## src/rtl/morse_tx_sequencer.sv

```systemverilog
// Morse transmit sequencer: queues 3-bit letter codes, fetches each 16-bit
// pattern from an external LUT and shifts it out MSB-first, one symbol per tick.
module morse_tx_sequencer #(
  parameter int TICK_DIV  = 25000000,
  parameter int GAP_TICKS = 3,
  parameter int DEPTH     = 4
) (
  input  logic        clk,
  input  logic        reset,
  input  logic [2:0]  letter_in,
  input  logic        letter_valid,
  output logic        letter_ready,
  input  logic        flush,
  output logic [2:0]  code_sel,
  input  logic [15:0] code_in,
  output logic        morse_out,
  output logic        busy,
  output logic        done
);

  localparam int PTR_W = (DEPTH > 1) ? $clog2(DEPTH) : 1;
  localparam int CNT_W = PTR_W + 1;
  localparam int GAP_W = (GAP_TICKS > 1) ? $clog2(GAP_TICKS) : 1;
  localparam logic [CNT_W-1:0] FULL      = CNT_W'(DEPTH);
  localparam logic [27:0]      TICK_LAST = 28'(TICK_DIV - 1);
  localparam logic [GAP_W-1:0] GAP_LAST  = GAP_W'(GAP_TICKS - 1);

  typedef enum logic [1:0] {IDLE, LOAD, SEND, GAP} state_t;

  state_t           state, state_n;
  logic [2:0]       mem [DEPTH];
  logic [PTR_W-1:0] wr_ptr, wr_ptr_n, rd_ptr, rd_ptr_n;
  logic [CNT_W-1:0] count, count_n;
  logic [27:0]      tick, tick_n;
  logic [3:0]       bit_cnt, bit_cnt_n;
  logic [GAP_W-1:0] gap_cnt, gap_cnt_n;
  logic [15:0]      sr, sr_n;
  logic [2:0]       code_sel_n;
  logic             morse_n, done_n;
  logic             push, pop, tick_last;

  assign letter_ready = (count != FULL);
  assign busy         = (state != IDLE) || (count != '0);
  assign push         = letter_valid && letter_ready && !flush;
  assign pop          = (state == IDLE) && (count != '0) && !flush;
  assign tick_last    = (tick == TICK_LAST);

  always_ff @(posedge clk or posedge reset) begin
    if (reset) begin
      state     <= IDLE;
      wr_ptr    <= '0;
      rd_ptr    <= '0;
      count     <= '0;
      tick      <= '0;
      bit_cnt   <= '0;
      gap_cnt   <= '0;
      sr        <= '0;
      code_sel  <= '0;
      morse_out <= 1'b0;
      done      <= 1'b0;
      for (int i = 0; i < DEPTH; i++) mem[i] <= '0;
    end else begin
      state     <= state_n;
      wr_ptr    <= wr_ptr_n;
      rd_ptr    <= rd_ptr_n;
      count     <= count_n;
      tick      <= tick_n;
      bit_cnt   <= bit_cnt_n;
      gap_cnt   <= gap_cnt_n;
      sr        <= sr_n;
      code_sel  <= code_sel_n;
      morse_out <= morse_n;
      done      <= done_n;
      if (push) mem[wr_ptr] <= letter_in;
    end
  end

  always_comb begin
    state_n    = state;
    wr_ptr_n   = push ? wr_ptr + PTR_W'(1) : wr_ptr;
    rd_ptr_n   = pop  ? rd_ptr + PTR_W'(1) : rd_ptr;
    count_n    = count;
    tick_n     = tick;
    bit_cnt_n  = bit_cnt;
    gap_cnt_n  = gap_cnt;
    sr_n       = sr;
    code_sel_n = code_sel;
    done_n     = 1'b0;
    morse_n    = 1'b0;

    if (push && !pop)      count_n = count + CNT_W'(1);
    else if (pop && !push) count_n = count - CNT_W'(1);

    case (state)
      IDLE: begin
        if (count != '0) begin
          code_sel_n = mem[rd_ptr];
          state_n    = LOAD;
        end
      end
      LOAD: begin
        sr_n      = code_in;
        tick_n    = '0;
        bit_cnt_n = '0;
        state_n   = SEND;
      end
      SEND: begin
        if (tick_last) begin
          tick_n    = '0;
          sr_n      = {sr[14:0], 1'b0};
          bit_cnt_n = bit_cnt + 4'd1;
          if (bit_cnt == 4'd15) begin
            gap_cnt_n = '0;
            state_n   = GAP;
          end
        end else begin
          tick_n = tick + 28'd1;
        end
      end
      GAP: begin
        if (tick_last) begin
          tick_n    = '0;
          gap_cnt_n = gap_cnt + GAP_W'(1);
          if (gap_cnt == GAP_LAST) begin
            gap_cnt_n = '0;
            done_n    = 1'b1;
            state_n   = IDLE;
          end
        end else begin
          tick_n = tick + 28'd1;
        end
      end
      default: state_n = IDLE;
    endcase

    // Abort wins over everything except reset; the queued letters are dropped.
    if (flush) begin
      state_n   = IDLE;
      wr_ptr_n  = '0;
      rd_ptr_n  = '0;
      count_n   = '0;
      tick_n    = '0;
      bit_cnt_n = '0;
      gap_cnt_n = '0;
      sr_n      = '0;
      done_n    = 1'b0;
    end

    // Output is registered from the next shift-register MSB so each symbol lines up with its state.
    morse_n = (state_n == SEND) ? sr_n[15] : 1'b0;
  end

endmodule

```

## config.mk

```make
export PLATFORM = ihp-sg13g2
export DESIGN_NAME = morse_tx_sequencer
export DESIGN_NICKNAME = d
export VERILOG_FILES = /design/src/rtl/morse_tx_sequencer.sv
export SDC_FILE = /design/constraint.sdc
export NUM_CORES = 1
export LEC_CHECK = 0
export BUFFER_PORTS_ARGS = -buffer_cell sg13g2_buf_1
export CAP_MARGIN = 30
export CORE_ASPECT_RATIO = 1.4
export CORE_MARGIN = 24
export CORE_UTILIZATION = 43
export DETAILED_ROUTE_END_ITERATION = 12
export PLACE_DENSITY = 0.68
export SYNTH_ARGS = -nofsm -noshare
export SYNTH_HDL_FRONTEND = slang
export SYNTH_SLANG_ARGS = --single-unit
```

## constraint.sdc

```tcl
create_clock -name clk -period 1.6 [get_ports clk]
set_input_delay 0.16 -clock clk [delete_from_list [all_inputs] [get_ports clk]]
set_output_delay 0.16 -clock clk [all_outputs]
set_load 0.01 [all_outputs]
```

## ihp-sg13g2_excerpts/config.mk

```make
# From ihp-sg13g2/config.mk (excerpt)
# The design's config.mk overrides what is set with ?=.
export DONT_USE_CELLS += \
sg13g2_lgcp_1 \
sg13g2_sighold \
sg13g2_slgcp_1 \
sg13g2_dfrbp_2
export CORE_MARGIN ?= 17.5
export PLACE_DENSITY ?= 0.65
export MIN_ROUTING_LAYER    ?= Metal2
export MAX_ROUTING_LAYER    ?= Metal5
```

## ihp-sg13g2_excerpts/tech.lef

```lef
# From ihp-sg13g2/lef/sg13g2_tech.lef (excerpt)
LAYER Metal1
  TYPE ROUTING ;
  DIRECTION HORIZONTAL ;
  PITCH 0.42 ;
  WIDTH 0.16 ;
END Metal1
LAYER Metal2
  TYPE ROUTING ;
  DIRECTION VERTICAL ;
  PITCH 0.48 ;
  WIDTH 0.20 ;
END Metal2
LAYER Metal3
  TYPE ROUTING ;
  DIRECTION HORIZONTAL ;
  PITCH 0.42 ;
  WIDTH 0.20 ;
END Metal3
LAYER Metal4
  TYPE ROUTING ;
  DIRECTION VERTICAL ;
  PITCH 0.48 ;
  WIDTH 0.20 ;
END Metal4
LAYER Metal5
  TYPE ROUTING ;
  DIRECTION HORIZONTAL ;
  PITCH 0.42 ;
  WIDTH 0.20 ;
END Metal5
# From ihp-sg13g2/lef/sg13g2_stdcell.lef (excerpt)
SITE CoreSite
  CLASS CORE ;
  SIZE 0.48 BY 3.78 ;
END CoreSite
```

## ihp-sg13g2_excerpts/setRC.tcl

```tcl
# From ihp-sg13g2/setRC.tcl (excerpt)
# Resistance in kohm and capacitance in pF, per um of wire. Final timing uses extracted values instead.
set_layer_rc -layer Metal2 -resistance 2.53519E-03 -capacitance 1.69121E-04
set_layer_rc -layer Metal3 -resistance 1.54329E-03 -capacitance 1.82832E-04
set_layer_rc -layer Metal4 -resistance 6.31424E-04 -capacitance 1.66454E-04
set_layer_rc -layer Metal5 -resistance 6.84051E-04 -capacitance 8.57431E-05
set_wire_rc -signal -resistance 2.07259E-03 -capacitance 1.73072E-04
set_wire_rc -clock -resistance 2.48603E-03 -capacitance 1.44812E-04
```

## ihp-sg13g2_excerpts/cells.lib

```liberty
/* Excerpt of the cell library that the flow read, with its values unchanged. It holds, for a
   selection of cell families, the type with the most total area after synthesis of the first run.
   It also covers part of the worst setup path after layout of the first run. Some of that path's
   arcs have their delay table, with only the index points near the path's slews and loads. The
   other tables are samples, cut to their first index points. Other cells, attributes and tables are
   omitted. */
/* ihp-sg13g2/lib/sg13g2_stdcell_typ_1p20V_25C.lib */
library (sg13g2_stdcell_typ_1p20V_25C) {
  delay_model : table_lookup;
  capacitive_load_unit (1,pf);
  leakage_power_unit : "1pW";
  time_unit : "1ns";
  voltage_unit : "1V";
  input_threshold_pct_fall : 50;
  input_threshold_pct_rise : 50;
  nom_temperature : 25;
  nom_voltage : 1.2;
  output_threshold_pct_fall : 50;
  output_threshold_pct_rise : 50;
  slew_lower_threshold_pct_fall : 20;
  slew_lower_threshold_pct_rise : 20;
  slew_upper_threshold_pct_fall : 80;
  slew_upper_threshold_pct_rise : 80;
  operating_conditions (sg13g2_stdcell_typ_1p20V_25C) {
    process : 1;
    temperature : 25;
    voltage : 1.2;
  }
  power_lut_template (POWER_7x7ds1) {
    variable_1 : input_transition_time;
    variable_2 : total_output_net_capacitance;
  }
  lu_table_template (TIMING_DELAY_7x7ds1) {
    variable_1 : input_net_transition;
    variable_2 : total_output_net_capacitance;
  }
  power_lut_template (passive_POWER_7x1ds1) {
    variable_1 : input_transition_time;
  }
  cell (sg13g2_a22oi_1) {
    area : 10.8486;
    cell_leakage_power : 138.865;
    pin (Y) {
      direction : "output";
      function : "!((A1*A2)+(B1*B2))";
      max_capacitance : 0.3;
    }
    pin (A1) {
      direction : "input";
      capacitance : 0.00310361;
      rise_capacitance : 0.00308057;
      fall_capacitance : 0.00312665;
    }
    pin (A2) {
      direction : "input";
      capacitance : 0.00309569;
      rise_capacitance : 0.00314706;
      fall_capacitance : 0.00304433;
    }
    pin (B1) {
      direction : "input";
      capacitance : 0.00303787;
      rise_capacitance : 0.00317505;
      fall_capacitance : 0.0029007;
    }
    pin (B2) {
      direction : "input";
      capacitance : 0.00301539;
      rise_capacitance : 0.00307879;
      fall_capacitance : 0.002952;
    }
  }
  cell (sg13g2_buf_1) {
    area : 7.2576;
    pin (X) {
      direction : "output";
      function : "A";
      max_capacitance : 0.3;
      timing () {
        related_pin : "A";
        timing_sense : positive_unate;
        timing_type : combinational;
        cell_fall (TIMING_DELAY_7x7ds1) {
          index_1 ("0.0186, 0.0966");
          index_2 ("0.001, 0.0234, 0.039");
          values ( \
            "0.0526983, 0.107891, 0.142774", \
            "0.0854813, 0.142136, 0.177085" \
          );
        }
      }
    }
    pin (A) {
      direction : "input";
      capacitance : 0.00226339;
      rise_capacitance : 0.00229273;
      fall_capacitance : 0.00223405;
    }
  }
  cell (sg13g2_dfrbpq_1) {
    area : 48.9888;
    cell_leakage_power : 510.516;
    pin (Q) {
      direction : "output";
      function : "IQ";
      max_capacitance : 0.3;
      timing () {
        related_pin : "CLK";
        timing_sense : non_unate;
        timing_type : rising_edge;
        cell_fall (TIMING_DELAY_7x7ds1) {
          index_1 ("0.0186, 0.0966");
          index_2 ("0.0234, 0.039");
          values ( \
            "0.209118, 0.243731", \
            "0.246853, 0.281603" \
          );
        }
      }
    }
    pin (CLK) {
      direction : "input";
      capacitance : 0.00276968;
      rise_capacitance : 0.00296935;
      fall_capacitance : 0.00253673;
      internal_power () {
        rise_power (passive_POWER_7x1ds1) {
          index_1 ("0.0186, 0.0966, 0.174");
          values ( \
            "0.0110468, 0.0106605, 0.0106869" \
          );
        }
      }
    }
    pin (D) {
      direction : "input";
      capacitance : 0.00141962;
      rise_capacitance : 0.00140953;
      fall_capacitance : 0.00142972;
    }
    pin (RESET_B) {
      direction : "input";
      capacitance : 0.00508666;
      rise_capacitance : 0.00509659;
      fall_capacitance : 0.00507838;
    }
    ff (IQ,IQN) {
      clear : "RESET_B'";
      clocked_on : "CLK";
      next_state : "D";
    }
  }
  cell (sg13g2_mux2_1) {
    area : 18.144;
    cell_leakage_power : 246.339;
    pin (X) {
      direction : "output";
      function : "(!S*A0)+(S*A1)";
      max_capacitance : 0.3;
    }
    pin (A0) {
      direction : "input";
      capacitance : 0.00278055;
      rise_capacitance : 0.00282301;
      fall_capacitance : 0.00273808;
    }
    pin (A1) {
      direction : "input";
      capacitance : 0.00288461;
      rise_capacitance : 0.0029269;
      fall_capacitance : 0.00284232;
    }
    pin (S) {
      direction : "input";
      capacitance : 0.00505031;
      rise_capacitance : 0.00509659;
      fall_capacitance : 0.00500403;
    }
  }
  cell (sg13g2_nand3_1) {
    area : 9.072;
    cell_leakage_power : 87.1848;
    pin (Y) {
      direction : "output";
      function : "!(A*B*C)";
      max_capacitance : 0.3;
      timing () {
        related_pin : "B";
        timing_sense : negative_unate;
        timing_type : combinational;
        cell_fall (TIMING_DELAY_7x7ds1) {
          index_1 ("0.0186, 0.0966, 0.174, 0.3294, 0.6408");
          index_2 ("0.001, 0.0234");
          values ( \
            "0.0533148, 0.188643", \
            "0.0793009, 0.223065", \
            "0.0964369, 0.254611", \
            "0.119542, 0.308527", \
            "0.151558, 0.395689" \
          );
        }
      }
      internal_power () {
        related_pin : "C";
        rise_power (POWER_7x7ds1) {
          index_1 ("0.0186, 0.0966");
          index_2 ("0.001, 0.0234, 0.039");
          values ( \
            "0.00232837, 0.00234017, 0.00230095", \
            "0.00211818, 0.00223454, 0.0022288" \
          );
        }
      }
    }
    pin (A) {
      direction : "input";
      capacitance : 0.00287977;
      rise_capacitance : 0.00291574;
      fall_capacitance : 0.0028438;
    }
    pin (B) {
      direction : "input";
      capacitance : 0.00300949;
      rise_capacitance : 0.00311491;
      fall_capacitance : 0.00290407;
    }
    pin (C) {
      direction : "input";
      capacitance : 0.00297917;
      rise_capacitance : 0.00310025;
      fall_capacitance : 0.00285809;
    }
  }
  cell (sg13g2_nor2_1) {
    area : 7.2576;
    cell_leakage_power : 82.9235;
    pin (Y) {
      direction : "output";
      function : "!(A+B)";
      max_capacitance : 0.3;
    }
    pin (A) {
      direction : "input";
      capacitance : 0.00304068;
      rise_capacitance : 0.00301218;
      fall_capacitance : 0.00306918;
    }
    pin (B) {
      direction : "input";
      capacitance : 0.00291906;
      rise_capacitance : 0.00299277;
      fall_capacitance : 0.00284534;
    }
  }
  cell (sg13g2_nor4_2) {
    area : 21.7728;
    pin (Y) {
      direction : "output";
      function : "!(A+B+C+D)";
      max_capacitance : 0.6;
      timing () {
        related_pin : "D";
        timing_sense : negative_unate;
        timing_type : combinational;
        cell_rise (TIMING_DELAY_7x7ds1) {
          index_1 ("0.0186, 0.0966, 0.174");
          index_2 ("0.001, 0.0468");
          values ( \
            "0.0622659, 0.339914", \
            "0.0865372, 0.365531", \
            "0.10441, 0.392836" \
          );
        }
      }
    }
    pin (A) {
      direction : "input";
      capacitance : 0.00575888;
      rise_capacitance : 0.00569235;
      fall_capacitance : 0.0058254;
    }
    pin (B) {
      direction : "input";
      capacitance : 0.00571716;
      rise_capacitance : 0.00569981;
      fall_capacitance : 0.0057345;
    }
    pin (C) {
      direction : "input";
      capacitance : 0.00567206;
      rise_capacitance : 0.00570015;
      fall_capacitance : 0.00564397;
    }
    pin (D) {
      direction : "input";
      capacitance : 0.00553397;
      rise_capacitance : 0.00571868;
      fall_capacitance : 0.00534926;
    }
  }
  cell (sg13g2_or4_1) {
    area : 14.5152;
    pin (X) {
      direction : "output";
      function : "(A+B+C+D)";
      max_capacitance : 0.3;
      timing () {
        related_pin : "C";
        timing_sense : positive_unate;
        timing_type : combinational;
        cell_fall (TIMING_DELAY_7x7ds1) {
          index_1 ("0.0186, 0.0966, 0.174");
          index_2 ("0.001, 0.0234, 0.039");
          values ( \
            "0.166238, 0.252877, 0.294672", \
            "0.191865, 0.279143, 0.320768", \
            "0.213231, 0.301363, 0.343039" \
          );
        }
      }
    }
    pin (A) {
      direction : "input";
      capacitance : 0.00258785;
      rise_capacitance : 0.00260102;
      fall_capacitance : 0.00257468;
    }
    pin (B) {
      direction : "input";
      capacitance : 0.00249715;
      rise_capacitance : 0.00253225;
      fall_capacitance : 0.00246206;
    }
    pin (C) {
      direction : "input";
      capacitance : 0.00246439;
      rise_capacitance : 0.00251537;
      fall_capacitance : 0.00241342;
    }
    pin (D) {
      direction : "input";
      capacitance : 0.00238229;
      rise_capacitance : 0.00248657;
      fall_capacitance : 0.00227801;
    }
  }
}
```

# Cells and area after synthesis of the first run, for the excerpt's cell types
# synth_cells_by_type
lib_cell,count,area_um2
dfrbpq_1,76,3723.1
nand3_1,38,344.7
mux2_1,18,326.6
nor2_1,37,268.5
a22oi_1,22,238.7
nor4_2,7,152.4
buf_1,16,116.1
or4_1,2,29.0
types not in the excerpt (29),235,2409.5
all cells,451,7608.8

# Slew, load and delay along the final worst setup path of the first run
# With extracted wires. A load is pins plus wire; the timer also models wire resistance, so a delay can differ from the table's value at that load.
# layout_path_start
kind,register -> register
launch_clk_at_ns,0.2949
# layout_arcs
lib_cell,pins,edges,input_wire_delay_ns,input_slew_ns,output_load_pF,cell_delay_ns
dfrbpq_1,CLK to Q,rise to fall,0.0000,0.0285,0.0239,0.2148
or4_1,C to X,fall to fall,0.0001,0.0790,0.0092,0.2178
nor4_2,D to Y,fall to rise,0.0001,0.0599,0.0267,0.2309
nand3_1,B to Y,rise to fall,0.0004,0.2732,0.0158,0.2283
buf_4,A to X,fall to fall,0.0001,0.1780,0.0330,0.1484
buf_1,A to X,fall to fall,0.0008,0.0437,0.0319,0.1377
nand4_1,B to Y,fall to rise,0.0001,0.1044,0.0060,0.0794
nand3_1,B to Y,rise to fall,0.0000,0.0578,0.0024,0.0752
# layout_path_end
arrival_ns,1.6292
required_time_ns,1.7706
slack_ns,0.1414

==> impl_metrics.yaml, run 1 <==
detailed_routing:
  drt_iter0_drc: 177
  wl_metal3_um: 5535
  antenna_left: 0
  drc_errors: 0
  wl_metal2_um: 7144
  drt_wl_total_um: 13130
  avgRoutedWirePerCell_um: 25.58
  via_per_inst: 6.606
  wl_metal4_um: 445
  dr.pass1.iters: 4
  dr_total_vias: 3389
timing:
  totalNegativeSetupSlack_ns: 0
  max_freq_mhz: 685.6
  skew_ns: 0.006793
  period_minus_slack_ns: 1.459
  setup_viol: 0
  slew_headroom_pct: 83.00
  drv_fanout: 1
  slew_violations: 0
  tightest_slew_ns: 0.4261
  finalCritPeriodShare_pct: 91.16
  hold_viol: 0
  rsz0062_at_grt: "no"
pwr:
  cellPowerDensity_nw_per_um2: 705.7
  swShare_pct: 19.90
  netSwitchingPower_mw: 1.202
  combPwrFrac_pct: 13.0
  p_clk_share_pct: 35.0
  power.share.sequential_pct: 52.0
  p_int_mw: 4.839
  ir_worst_vdd_v: 0.006323
  leakagePower_nw: 566.9
global_route:
  busiest_layer: "Metal2"
  grtUsageTotal_pct: 5.671
  grt_use_metal2_pct: 14.83
  grt_pass1_wl_um: 21520
  grt_pass1_vias: 3481
  gr-total-overflow: 0
  use_metal3_pct: 8.565
  antenna_found_initial: 0
  use_metal4_pct: 0
  grt_max_degree: 17
cts:
  insertion_delay_ns: 0.29
  numCtsBuffers: 17
  cts.sinks: 76
  clk_pin_slew_worst_paths_ns: 0.03
  clock_tree.buffer_depth: 2
  h-tree-depth: 4
  tritoncts: "done"
  ctsRootBufferMaster: "buf_8"
place:
  dp_hpwl_um: 10160
  numPortBuffers: 29
  place.gp.congestion: 0.5076
  place_inst: 491
yosys:
  syn_avg_cell_area_sq_um: 16.87
  synth_comb_area_leader: "simple AND/OR/NAND/NOR gates"
  yosysUniqueCellTypes: 37
  ys_ff_latch: 76
  syn-instance-count: 451
  synthesis.area_sq_um: 7610
  synth_compound_area_share_pct: 8.836
  synthMuxAreaShare_pct: 5.795
  seq_area_frac_synth_pct: 48.93
  syn-num-nets: 474
  yosys_warnings: 1
  synth_xor_area_share_pct: 3.625
  synthSimpleGateAreaFrac_pct: 25.28
flow_run:
  max_cap_violations: 0
cells_and_area:
  diodes: 0
  fin_cells: 513
  area_growth_pct: 12.52
  nets: 534
  drive_above_1_share_pct: 7.407
critical_path:
  end_kind: "flip-flop"
  crit_arrival_ns: 1.63
  cp_data_required_time_ns: 1.77
  cp_max_fo: 8
  crit_path_start_kind: "flip-flop"
  critPathKind: "flip-flop to flip-flop"
min_path:
  hp-class: "primary input to flip-flop"
die:
  coreArea_sq_um: 16980
  fp.dieArea_sq_um: 32950
  die_y_um: 205.4
  fp.dieW_um: 160.4
  io_pins: 30
  initial_core_util_pct: 44.81
  rows: 40
  nWellTaps: 0
run_status:
  status: "complete, but fails checks"
  violations: "max-fanout violations"
-- metal layers --
layer,vias to the layer above,part of all wire [%]
Metal3,82,42
Metal5,-,0
Metal4,0,3.4
Metal2,1532,54
Metal1,1775,-
-- flip-flops by register name (all words and copies together) (netlist names), 3 cells and up --
| signal | count |
|---|---|
| tick | 28 |
| sr | 16 |
| mem | 12 |
| bit_cnt | 4 |
| code_sel | 3 |
| count | 3 |
-- logic make-up after synthesis --
logic type                Yosys count
DFF                                76
and+or+nand+nor                   199
AOI/OAI and AO/OA                  67
buffers and inverters              69
muxes                              21
xor gates and xnor gates           19
-- worst paths after layout --
path                                       from  slack, ns                    to  depth (start not counted)
setup / recovery           tick[10]$_DFFE_PP0P_       0.14  tick[21]$_DFFE_PP0P_                          7
hold / removal                       code_in[0]       0.03     sr[0]$_DFFE_PP0P_                          3
setup reg to reg           tick[10]$_DFFE_PP0P_       0.14  tick[21]$_DFFE_PP0P_                          7
hold reg to reg               sr[0]$_DFFE_PP0P_       0.30     sr[0]$_DFFE_PP0P_                          2
max in group asynchronous                 reset       1.03  tick[25]$_DFFE_PP0P_                          4
min in group asynchronous                 reset       0.09    mem[8]$_DFFE_PP0P_                          2
-- cell usage after synthesis, drive strengths merged --
cell type | number | area share, %
dfrbpq | 76 | 49
nor2 | 39 | 3.8
nand3 | 38 | 4.5
inv | 37 | 2.6
nand2 | 36 | 3.5
buf | 32 | 4.9
nand4 | 30 | 4.3
o21ai | 26 | 3.1
a22oi | 22 | 3.1
mux2 | 18 | 4.3
a21oi | 13 | 1.6
nor4 | 13 | 2.9
xnor2 | 12 | 2.3
and2 | 7 | 0.83
nor2b | 7 | 0.83
nor3 | 7 | 0.93
xor2 | 7 | 1.3
and4 | 5 | 0.98
a21o | 4 | 0.67
or2 | 4 | 0.48
mux4 | 3 | 1.5
nand3b | 3 | 0.50
or3 | 3 | 0.50
or4 | 3 | 0.60
a221oi | 2 | 0.38
and3 | 2 | 0.33
nand2b | 2 | 0.31
-- power by group through the flow --
stage               sequential [mW]  clock (mW)  combinational (mW)
floorplan                      3.10           0               0.633
global placement               3.16           0               0.760
detailed placement             3.17           0               0.779
CTS                            3.15        2.15               0.788
global route                   3.17        2.22               0.872
finish                         3.14        2.12               0.784
-- final cells by class --
cell class / count / area, sq um
clock buffers: 17 / 749.3
clock inverters: 4 / 21.77
fillers: 981 / 8421
inverters: 37 / 203.2
multi-input cells: 306 / 3313
flip-flops and latches: 76 / 3723
repair buffers: 73 / 551.6
-- placed cells by master (no fill, tap or decap), drive strengths merged, types with 12 or more instances in the layout --
cell and count:
buf 90, nor2 39, o21ai 26, nand3 38, nand4 30, nand2 36, dfrbpq 76, a22oi 22
a21oi 13, mux2 18, xnor2 12, inv 41, nor4 13
-- worst max-delay path, stage by stage (launching register included) --
cell      delay, ns
dfrbpq_1       0.21
or4_1          0.22
nor4_2         0.23
nand3_1        0.23
buf_4          0.15
buf_1          0.14
nand4_1        0.08
nand3_1        0.08
-- stage by stage --
stage	hold slack (ns)	instance area [sq um]	util [%]	setup WS, ns	total power [mW]
after floorplan	0.2556	7611	-	0.3544	3.730
after global placement	0.2916	7777	45.79	0.1635	3.915
after detailed placement	0.2915	7777	45.79	0.1173	3.946
after CTS	0.01407	8548	50.33	0.09085	6.084
after global routing	0.03697	8562	50.42	0.03587	6.268
final	0.02957	8562	50.42	0.1414	6.042
-- repair_timing --
action,4_1_cts,5_1_grt
hold buffers,0,0
gates resized for setup,0,0
setup endpoints to repair,0,12
setup buffers,0,1
Note: power is estimated with default switching activity, not from simulation.
==> run 2, diff against run 1 <==
--- a/config.mk
+++ b/config.mk
@@ -5,13 +5,14 @@
 export SDC_FILE = /design/constraint.sdc
 export NUM_CORES = 1
 export LEC_CHECK = 0
+export ABC_AREA = 1
 export BUFFER_PORTS_ARGS = -buffer_cell sg13g2_buf_1
 export CAP_MARGIN = 30
 export CORE_ASPECT_RATIO = 1.4
 export CORE_MARGIN = 24
 export CORE_UTILIZATION = 43
 export DETAILED_ROUTE_END_ITERATION = 12
-export PLACE_DENSITY = 0.68
+export PLACE_DENSITY = 0.69
 export SYNTH_ARGS = -nofsm -noshare
 export SYNTH_HDL_FRONTEND = slang
 export SYNTH_SLANG_ARGS = --single-unit
==> run 2 against run 1 <==
  * The flow finishes with violations (max-fanout violations, negative setup slack)
  * Power is 7.1% higher
  * Largest power group unchanged
  * Sequential power is 4% higher
  * Utilization is 4.3 points higher
  * Wire length is 7.1% lower
  * Non-clock buffer count is 31 higher
  * Global-route usage is 0.11 points higher
  * Clock skew is 0.0014 ns lower
  * Via count is 2.3% lower
==> impl_metrics.yaml, run 2 <==
critical_path:
  crit_path_start_kind: "flip-flop"
  crit_path_frequent_cell: "nand4_1"
  crit_buf_inv: 0
  rr_worst_depth: 12
  cp_max_fo: 3
  cpMaxStageDelayCell: "dfrbpq_2"
  rr_endpoint: "tick[27]$_DFFE_PP0P_"
  end_kind: "flip-flop"
  rrSetupSlack_ns: -0.04
  critPathKind: "flip-flop to flip-flop"
  cp_data_required_time_ns: 1.78
  crit_cells: 12
  critPathTopFamily: "simple AND/OR/NAND/NOR gates"
  crit_arrival_ns: 1.82
  crit_path_max_incr_delay_ns: 0.18
  r2r_start: "tick[0]$_DFFE_PP0P_"
  path_cells: "nand3_1 > nor2_2 > nand4_1 > nor3_2 > nand4_1 > nor3_2 > nand4_1 > nor3_2 > nand4_1 > nand2_1 > nand2_1 > nor2b_1"
pwr:
  power.total_mw: 6.472
  p_clk_share_pct: 34.4
  swShare_pct: 21.65
  ir_worst_vdd_v: 0.02002
  combPwrFrac_pct: 15.1
  netSwitchingPower_mw: 1.402
  leakagePower_nw: 470.0
  cellPowerDensity_nw_per_um2: 783.6
  power.share.sequential_pct: 50.5
  p_int_mw: 5.070
cells_and_area:
  area_growth_pct: 24.03
  top_regs: "tick: 28 flops, sr: 16 flops, mem: 12 flops"
  drive_above_1_share_pct: 8.484
  regMostFlops: "tick"
  final_common_cell: "buf_1"
  nets: 564
  largest_reg_flops: 28
  mostFrequentLayoutCells: "buf_1 (109), dfrbpq_1 (74), o21ai_1 (62)"
  diodes: 0
detailed_routing:
  avgRoutedWirePerCell_um: 22.01
  dr_total_vias: 3311
  drt_wl_total_um: 12200
  drc_errors: 0
  drt_iter0_drc: 119
  dr.pass1.iters: 4
  via_per_inst: 5.977
  antenna_left: 0
cts:
  tritoncts: "done"
  ctsRootBufferMaster: "buf_8"
  cts.sinks: 76
  clk_pin_slew_worst_paths_ns: 0.03
  clock_tree.buffer_depth: 2
  numCtsBuffers: 17
  insertion_delay_ns: 0.29
  h-tree-depth: 4
yosys:
  ys_ff_latch: 76
  synthesis.area_sq_um: 6659
  synth_largest_area_cell: "dfrbpq_1"
  synthFlopType: "dfrbpq_1"
  yosysUniqueCellTypes: 25
  netlist_top_cells_count: "dfrbpq_1 (76), o21ai_1 (62), inv_1 (61)"
  synth.most_common_cell: "dfrbpq_1"
  netlist.area_leader.share_pct: 55.92
  synth_area_leaders: "dfrbpq_1 (56%), o21ai_1 (8.4%), nand2_1 (6.5%), inv_1 (5.0%), nor2_1 (4.6%)"
  syn-instance-count: 429
  syn_avg_cell_area_sq_um: 15.52
  seq_area_frac_synth_pct: 55.92
  yosys_warnings: 1
  syn-num-nets: 452
timing:
  rsz0062_at_grt: "yes"
  skew_ns: 0.005420
  hold_viol: 0
  max_freq_mhz: 608.9
  period_minus_slack_ns: 1.642
  finalCritPeriodShare_pct: 102.7
  tightest_slew_ns: 0.3456
  setup_viol: 4
  fin_ws_ns: -0.04242
  drv_fanout: 1
  slew_headroom_pct: 86.21
  slew_violations: 0
die:
  fp.dieW_um: 153.2
  initial_core_util_pct: 44.10
  rows: 38
  io_pins: 30
  coreArea_sq_um: 15100
  fp.dieArea_sq_um: 29900
  nWellTaps: 0
  die_y_um: 195.2
global_route:
  gr-total-overflow: 0
  grt_max_degree: 17
  grt_pass1_vias: 3271
  busiest_layer: "Metal2"
  antenna_found_initial: 0
  use_metal3_pct: 8.384
  use_metal4_pct: 0
  grt_pass1_wl_um: 19940
  grt_use_metal2_pct: 15.55
  grtUsageTotal_pct: 5.784
min_path:
  worst_hold_path.endpoint: "sr[0]$_DFFE_PP0P_"
  hp-class: "primary input to flip-flop"
  holdPathStages: 3
  min-delay-start: "code_in[0]"
place:
  numPortBuffers: 29
  dp_hpwl_um: 8816
  place_ws_ns: -0.04426
  place.gp.congestion: 0.4847
run_status:
  status: "complete, but fails checks"
  violations: "max-fanout violations, negative setup slack"
flow_run:
  max_cap_violations: 0
-- run 2: area by class of cell --
cell class	count	area (sq um)
Inverter	61	339.3
Fill cell	850	6840
Timing Repair Buffer	104	776.6
Multi-Input combinational cell	281	2566
Sequential cell	76	3727
Clock inverter	4	21.77
Clock buffer	28	829.2
-- run 2: logic make-up after synthesis --
kind of cell           Yosys count  share of synthesized area, %
AND/OR/NAND/NOR                168                         21.28
AO/OA/AOI/OAI                  109                         15.58
flip-flops                      76                         55.92
buffers and inverters           72                         6.186
multiplexers                     3                        0.8175
XOR/XNOR                         1                        0.2180
-- run 2: tightest hold or removal path, stage by stage --
cell     delay (ns)
buf_1          0.05
nand3_1        0.04
o21ai_1        0.05
-- run 2: what timing repair did --
item	4_1_cts	5_1_grt
setup endpoints to repair	4	28
resized for setup	2	13
hold buffers	0	0
setup buffers	18	11
pin swaps	0	8
-- run 2: worst max path at each step --
stage,start,to,slack (ns)
global route,tick[1]$_DFFE_PP0P_,tick[27]$_DFFE_PP0P_,-0.20
finish,tick[0]$_DFFE_PP0P_,tick[27]$_DFFE_PP0P_,-0.04
global placement,tick[2]$_DFFE_PP0P_,tick[27]$_DFFE_PP0P_,-0.01
CTS,tick[2]$_DFFE_PP0P_,tick[27]$_DFFE_PP0P_,-0.05
detailed placement,tick[2]$_DFFE_PP0P_,tick[27]$_DFFE_PP0P_,-0.04
floorplan,tick[0]$_DFFE_PP0P_,tick[27]$_DFFE_PP0P_,-0.13
-- run 2: layer usage --
layer,wire length [um],share of wire [%]
Metal4,424,3.5
Metal3,4848,40
Metal5,0,0
Metal2,6923,57
-- run 2: power by group through the flow --
stage / combinational, mW / sequential, mW / clock (mW)
CTS: 0.972 / 3.27 / 2.27
detailed placement: 0.966 / 3.29 / 0
global placement: 0.936 / 3.28 / 0
floorplan: 0.681 / 3.26 / 0
global route: 1.11 / 3.30 / 2.34
finish: 0.978 / 3.27 / 2.23
-- run 2: through the flow --
stage	instances	hold WS (ns)	util [%]	instance area, sq um	setup TNS (ns)
after detailed placement	502	0.2802	47.74	7209	-0.1051
after floorplan	429	0.2614	-	6666	-0.3918
after CTS	552	0.03197	54.28	8196	-0.1178
final	554	0.04700	54.70	8259	-0.1280
after global placement	502	0.2747	47.74	7209	-0.02615
after global routing	554	0.04678	54.70	8259	-1.133
